File: config.mk
export PLATFORM = asap7
export DESIGN_NAME = memory_stage
export DESIGN_NICKNAME = d
export VERILOG_FILES = /design/src/rtl/memory_stage.sv
export SDC_FILE = /design/constraint.sdc
export NUM_CORES = 1
export LEC_CHECK = 0
export BUFFER_PORTS_ARGS = -buffer_cell BUFx4_ASAP7_75t_R
export CAP_MARGIN = 10
export CORE_MARGIN = 1.2
export CORE_UTILIZATION = 37
export CORNER = BC
export CTS_CLUSTER_SIZE = 30
export DETAILED_ROUTE_END_ITERATION = 10
export PLACE_DENSITY_LB_ADDON = 0.08
export SLEW_MARGIN = 20
export SYNTH_ARGS = -nofsm -noshare
export SYNTH_HDL_FRONTEND = slang
export SYNTH_SLANG_ARGS = --single-unit
File: constraint.sdc
# times in ps, capacitances in fF
create_clock -name CLK -period 241 [get_ports CLK]
set_input_delay 48.2 -clock CLK [delete_from_list [all_inputs] [get_ports CLK]]
set_output_delay 48.2 -clock CLK [all_outputs]
set_load 0.5 [all_outputs]
File: src/rtl/memory_stage.sv
// rtl/memory_stage.sv - pipeline MEM stage: EX/MEM latch, data-cache access FSM, MEM/WB latch
module memory_stage (
  input  logic        CLK,
  input  logic        nRST,
  input  logic        ihit,
  input  logic        dhit,
  input  logic        flush,
  input  logic [31:0] out,
  input  logic [31:0] read_dat2_next,
  input  logic [31:0] addr_curr4,
  input  logic [31:0] lower_zero_next,
  input  logic [4:0]  write_reg_next,
  input  logic        regWEN_next,
  input  logic        mem_read_next,
  input  logic        mem_write_next,
  input  logic        memtoreg_next,
  input  logic        jal_flag_next,
  input  logic        lui_flag_next,
  input  logic        halt_next,
  input  logic [31:0] dmemload,
  output logic        dmemREN,
  output logic        dmemWEN,
  output logic [31:0] dmemaddr,
  output logic [31:0] dmemstore,
  output logic        mem_stall,
  output logic [31:0] forward_mem,
  output logic [31:0] wb_wdat,
  output logic [4:0]  wb_wsel,
  output logic        wb_WEN,
  output logic        wb_halt
);

  typedef logic [31:0] word_t;
  typedef logic [4:0]  regbits_t;

  typedef struct packed {
    word_t    alu;
    word_t    rdat2;
    word_t    pc4;
    word_t    lui_val;
    regbits_t wsel;
    logic     regwen;
    logic     mread;
    logic     mwrite;
    logic     m2r;
    logic     jal;
    logic     lui;
    logic     halt;
  } exmem_t;

  typedef enum logic [1:0] {IDLE, ACCESS, DONE} state_t;

  state_t   state_q, state_d;
  exmem_t   exmem_q, exmem_d;
  word_t    hold_q;
  word_t    wb_wdat_q;
  regbits_t wb_wsel_q;
  logic     wb_wen_q;
  logic     wb_halt_q;
  logic     adv;
  word_t    sel;

  // The whole stage advances with the fetch side unless a cache access is still in flight
  assign adv = ihit && (state_q != ACCESS);

  // Candidate EX/MEM contents: the EX bundle, or an all-zero bubble when flushing
  always_comb begin
    exmem_d = '0;
    if (!flush) begin
      exmem_d.alu     = out;
      exmem_d.rdat2   = read_dat2_next;
      exmem_d.pc4     = addr_curr4;
      exmem_d.lui_val = lower_zero_next;
      exmem_d.wsel    = write_reg_next;
      exmem_d.regwen  = regWEN_next;
      exmem_d.mread   = mem_read_next;
      exmem_d.mwrite  = mem_write_next;
      exmem_d.m2r     = memtoreg_next;
      exmem_d.jal     = jal_flag_next;
      exmem_d.lui     = lui_flag_next;
      exmem_d.halt    = halt_next;
    end
  end

  // Access FSM state register
  always_ff @(posedge CLK or negedge nRST) begin
    if (!nRST) state_q <= IDLE;
    else       state_q <= state_d;
  end

  // Next state and cache strobes; a store wins when both read and write are flagged
  always_comb begin
    state_d   = state_q;
    dmemREN   = 1'b0;
    dmemWEN   = 1'b0;
    mem_stall = 1'b0;
    case (state_q)
      IDLE, DONE: begin
        if (adv) state_d = (exmem_d.mread || exmem_d.mwrite) ? ACCESS : IDLE;
      end
      ACCESS: begin
        mem_stall = 1'b1;
        dmemREN   = exmem_q.mread && !exmem_q.mwrite;
        dmemWEN   = exmem_q.mwrite;
        if (dhit) state_d = DONE;
      end
      default: state_d = IDLE;
    endcase
  end

  // EX/MEM latch, loaded only when the pipeline advances
  always_ff @(posedge CLK or negedge nRST) begin
    if (!nRST)    exmem_q <= '0;
    else if (adv) exmem_q <= exmem_d;
  end

  // Load-hold captures cache data on the completing cycle of an access
  always_ff @(posedge CLK or negedge nRST) begin
    if (!nRST)                          hold_q <= '0;
    else if (state_q == ACCESS && dhit) hold_q <= dmemload;
  end

  // Result select shared by forwarding and write-back
  always_comb begin
    sel = exmem_q.alu;
    if (exmem_q.jal)      sel = exmem_q.pc4;
    else if (exmem_q.lui) sel = exmem_q.lui_val;
    else if (exmem_q.m2r) sel = hold_q;
  end

  // MEM/WB latch; halt is sticky until reset
  always_ff @(posedge CLK or negedge nRST) begin
    if (!nRST) begin
      wb_wdat_q <= '0;
      wb_wsel_q <= '0;
      wb_wen_q  <= 1'b0;
      wb_halt_q <= 1'b0;
    end else if (adv) begin
      wb_wdat_q <= sel;
      wb_wsel_q <= exmem_q.wsel;
      wb_wen_q  <= exmem_q.regwen;
      if (exmem_q.halt) wb_halt_q <= 1'b1;
    end
  end

  assign dmemaddr    = exmem_q.alu;
  assign dmemstore   = exmem_q.rdat2;
  assign forward_mem = sel;
  assign wb_wdat     = wb_wdat_q;
  assign wb_wsel     = wb_wsel_q;
  assign wb_WEN      = wb_wen_q && !wb_halt_q;
  assign wb_halt     = wb_halt_q;

endmodule

After elaboration in Yosys (flattened, before gate mapping)
Cells that the tools add are included.
{"block": "word_totals", "register_bits": 213, "inputBits": 177, "out_inout_bits": 138, "word_cells": 45}
{"block": "op_classes", "eq_ne": 5, "n_mux": 11, "reduce_logical": 11}
{"operator": "140-bit 2-to-1 mux", "count": 1}
{"operator": "32-bit 2-to-1 mux", "count": 3}
{"operator": "1-bit logical AND", "count": 4}
{"operator": "1-bit 2-to-1 mux", "count": 4}
{"operator": "2-bit 2-to-1 mux", "count": 2}
{"operator": "2-bit != test (second input constant)", "count": 2}
{"operator": "2-bit one-hot mux with 2 select lines", "count": 1}
{"operator": "2-bit AND reduction", "count": 2}
{"operator": "2-bit by 1-bit equality test with 1-bit output (second input constant)", "count": 1}
{"operator": "2-bit equality test (second input constant)", "count": 1}
{"operator": "1-bit zero test", "count": 2}
{"operator": "2-bit zero test", "count": 1}
{"operator": "2-bit by 1-bit != test with 1-bit output (second input constant)", "count": 1}
{"operator": "2-bit OR reduction", "count": 1}
{"operator": "1-bit logical OR", "count": 1}

Longest topological paths before layout
{"block": "logic_depth", "ltp_word": 5, "ltp_mapped": 6}

Least setup slack after synthesis
No wires, ideal clock.
{"block": "synth_path", "path_type": "reg2out", "start": "register exmem_q[3] in the netlist's numbering", "end": "output forward_mem[27]", "arrival_time_ps": 132.6, "path_slack_ps": 60.2, "stages_incl_launch_ff": 6, "path_buffers": 2, "path_cell_list": "DFFASRHQNx1 BUFx12f BUFx12f NAND2x1 OA21x2 OA222x2"}
{"block": "synth_between", "elab_chain_len": 3}
{"item": "from (decl)", "line": "54", "text": "exmem_t exmem_q, exmem_d;"}
{"item": "from (signal assigned)", "line": "114", "text": "else if (adv) exmem_q <= exmem_d;"}
{"item": "32-bit 2-to-1 mux", "line": "128", "text": "else if (exmem_q.m2r) sel = hold_q;"}
{"item": "32-bit 2-to-1 mux", "line": "127", "text": "else if (exmem_q.lui) sel = exmem_q.lui_val;"}
{"item": "32-bit 2-to-1 mux", "line": "126", "text": "if (exmem_q.jal) sel = exmem_q.pc4;"}
{"item": "to (decl)", "line": "26", "text": "output logic [31:0] forward_mem,"}
No other way between the ends.

Worst setup path after layout
{"block": "layout_path", "start": "register exmem_q[3] in the netlist's numbering", "end": "output forward_mem[7]"}
The elaborated chain is that of the path after synthesis.

==> impl_metrics.csv <==
group,metric,value,unit
run_status,status,"complete, but fails checks",
run_status,violations,"negative setup slack",
detailed_routing,vias,12500,
cells_and_area,n_antenna_cell,0,
setup_path,crit_path_max_incr_delay,42,ps
clocking,clockBufferDepth,3,
hold_path,hold_class,"in -> reg",
pwr,internal_power,0.00316,W
sta,setup_viol,33,
synthesis,yosys.area_share.simple,14.5,%
placement,dp_cells,1669,
pwr,max-vdd-ir-drop,0.00490,V
sta,drv_slew,0,
pwr,combPwrFrac,37.3,%
setup_path,crit_slowest_cell,"DFFASRHQNx1",
sta,timing.final.ws_setup,-41.3,ps
sta,rsz0062_at_grt,"yes",
detailed_routing,drt-initial-drc-count,270,
cells_and_area,finalNonFillerCells,1906,
hold_path,worstHoldEndpoint,"dmemaddr[10]$_DFFE_PN0P_",
detailed_routing,dr_wl_m3,2080,um
hold_path,hp-start,"out[10]",
sta,fin_crit,282,ps
placement,portBuffers,314,
clocking,clockRootBuffer,"BUFx4",
synthesis,synth_xor_area_share,0,%
pwr,leakagePower,109,nW
setup_path,worstSetupStartpoint,"exmem_q[3]$_DFFE_PN0P_",
placement,gp_congestion,0.544,
sta,tightest_slew,180,ps
detailed_routing,m4_wirelength,464,um
setup_path,path_delay_family,"buffers and inverters",
sta,skew,4.89,ps
sta,fmax,3.54,GHz
synthesis,syn_inst,1102,
floorplanning,placementRows,74,
pwr,p_sw,0.00128,W
run,drv_cap,0,
detailed_routing,vias_per_cell,6.55,
synthesis,ys_seq_area_share,53.2,%
sta,worst_slew_margin_rel,43.6,%
setup_path,reg2reg_from,"state_q[1]$_DFFE_PN0P_",
setup_path,rrSetupSlack,-0.07,ps
setup_path,endpoint_kind,"output pin",
detailed_routing,post_drt_wl_per_cell,2.32,um
cells_and_area,layout-drive-gt1-share,41.1,%
floorplanning,core,404,um2
sta,finalCritPeriodShare,117,%
floorplanning,die_y,22.7,um
detailed_routing,antenna_left,0,
pwr,total_power,0.00444,W
floorplanning,die_area,513,um2
setup_path,critPathBufInv,3,
clocking,path_clk_slew,12,ps
synthesis,yosys.area_share.adder,0,%
cells_and_area,fin_area,215,um2
clocking,clkSinkCount,213,
clocking,clkLatencyLatePin,73,ps
synthesis,ys_ff_latch,213,
global_route,grtUsageTotal,10.1,%
pwr,power_density,20700,mW/mm2
global_route,grt_pass1_vias,11500,
synthesis,synth-compound-area-share,18.6,%
clocking,htree_levels,1,
floorplanning,io_pins,315,
clocking,cts_tree,"done",
global_route,grt_max_degree,71,
floorplanning,initial_core_util,37.6,%
detailed_routing,wl_m2,1670,um
clocking,cts_made_buffers,26,
synthesis,synth_comb_area_leader,"compound AO/OA/AOI/OAI gates",
detailed_routing,routed_wl,4420,um
setup_path,cp-start-kind,"flop",
setup_path,r2r-end,"exmem_q[22]$_DFFE_PN0P_",
setup_path,cp.arrival,234,ps
setup_path,worstRegToRegCells,6,
placement,place_area,191,um2
placement,dpl_worst_slack,28.0,ps
setup_path,required,193,ps
global_route,grt_pass1_wl,6560,um
synthesis,synth_cell_type_count,21,
detailed_routing,drc,0,
global_route,overflow,0,
detailed_routing,dr.pass1.iters,4,
hold_path,whs_path_depth,3,
floorplanning,die_w,22.7,um
setup_path,worstPathMaxFanout,9,
pwr,power_frac_clock,28.7,%
setup_path,crit_path_cell_trace,"BUFx6f -> BUFx24 -> NAND2x1 -> OA21x2 -> OA222x2 -> BUFx4",
cells_and_area,fin_util,53.2,%
sta,hold_viol_final,0,
pwr,seq_power_share,34.0,%
setup_path,critical_path_class,"reg -> out",
synthesis,yosys_warnings,1,
cells_and_area,nets,1916,
pwr,power.share.switching,28.7,%
synthesis,synth.avg_cell_area,0.138,um2
cells_and_area,syn2layout_area_growth,41.5,%
synthesis,synth.cell_area,152,um2
placement,hpwl,2960,um
## cell type report
cell class	instances	area, um2
clock inverter	1	0.0875
sequential	213	80.7
tap	148	4.32
tie	213	9.32
timing repair buffer	541	52.8
inverter	214	9.40
fill	2233	189
multi-input combinational	530	50.6
clock buffer	46	7.39
## routing by layer
metal,GRT usage (%),up-vias,part of all wire [%]
M7,0,-,0
M4,3.03,206,10
M1,-,4578,-
M3,20.0,783,47
M2,23.6,6923,38
M5,2.99,0,4.8
M6,0,0,0
## power groups by stage
stage / combinational (W) / clock [W] / sequential, W
6_report: 0.00166 / 0.00127 / 0.00151
5_1_grt: 0.00174 / 0.00134 / 0.00152
4_1_cts: 0.00165 / 0.00129 / 0.00151
3_5_place_dp: 0.00151 / 0 / 0.00153
3_3_place_gp: 0.00151 / 0 / 0.00153
2_1_floorplan: 0.000974 / 0 / 0.00152
## cells by family after synthesis
family / after synthesis
AO/OA/AOI/OAI: 279
buffers and inverters: 358
flip-flops: 213
other: 1
AND/OR/NAND/NOR: 251
## worst min-delay path, stage by stage
cell,delay (ps)
BUFx4,15
AND3x1,14
AO21x1,13
## stage by stage
step	hold WS (ps)	setup TNS, ps
2_1_floorplan	31.3	0
3_3_place_gp	37.7	0
3_5_place_dp	37.6	0
4_1_cts	0.140	-1278
5_1_grt	0.394	-1469
6_report	5.11	-1163
## flip-flops by register name, indices dropped and copies added (netlist names)
signal and flops:
wb_wsel 5, wb_wdat 32, state_q 2, exmem_q 76, wb_halt 1, hold_q 32, wb_wen_q 1, dmemaddr 32
dmemstore 32
## synthesized netlist by cell type (all sizes together)
library cell	instances	area, um2
OA222	32	5.60
AO21	204	18.1
TIEHI	1	0.0437
AOI21	1	0.117
NAND2	40	3.50
NOR2	1	0.0875
INV	214	9.37
AND3	174	15.2
BUF	144	11.4
OA211	1	0.117
OAI21	2	0.233
DFFASRHQN	213	80.7
OR3	2	0.175
OA21	38	3.88
AO22	1	0.131
AND2	34	2.97
## cell usage in the layout, fill, tap and decap left out, types with 24 or more instances in the layout
cell type	count
BUFx6f	28
AO21x1	184
NAND2x1	34
BUFx2	182
AND3x1	174
BUFx4	303
OA21x2	38
OA222x2	32
BUFx8	34
INVx1	211
TIEHIx1	213
AND2x2	33
DFFASRHQNx1	213
BUFx3	24
## how the worst max path moves through the flow
stage	to	cells after the start
floorplan	forward_mem[27]	5
global placement	forward_mem[5]	5
detailed placement	forward_mem[5]	5
CTS	forward_mem[4]	6
global route	forward_mem[4]	6
finish	forward_mem[7]	6
## what timing repair did
| item | 4_1_cts | 5_1_grt |
|---|---|---|
| pin swaps | 11 | 6 |
| cloned | 5 | 1 |
| setup endpoints to repair | 34 | 33 |
| setup buffers | 5 | 3 |
| hold endpoints to repair | 198 | 5 |
| gates resized for setup | 36 | 10 |
| hold buffers | 171 | 5 |
No activity file was read; power rests on OpenSTA's default activity.
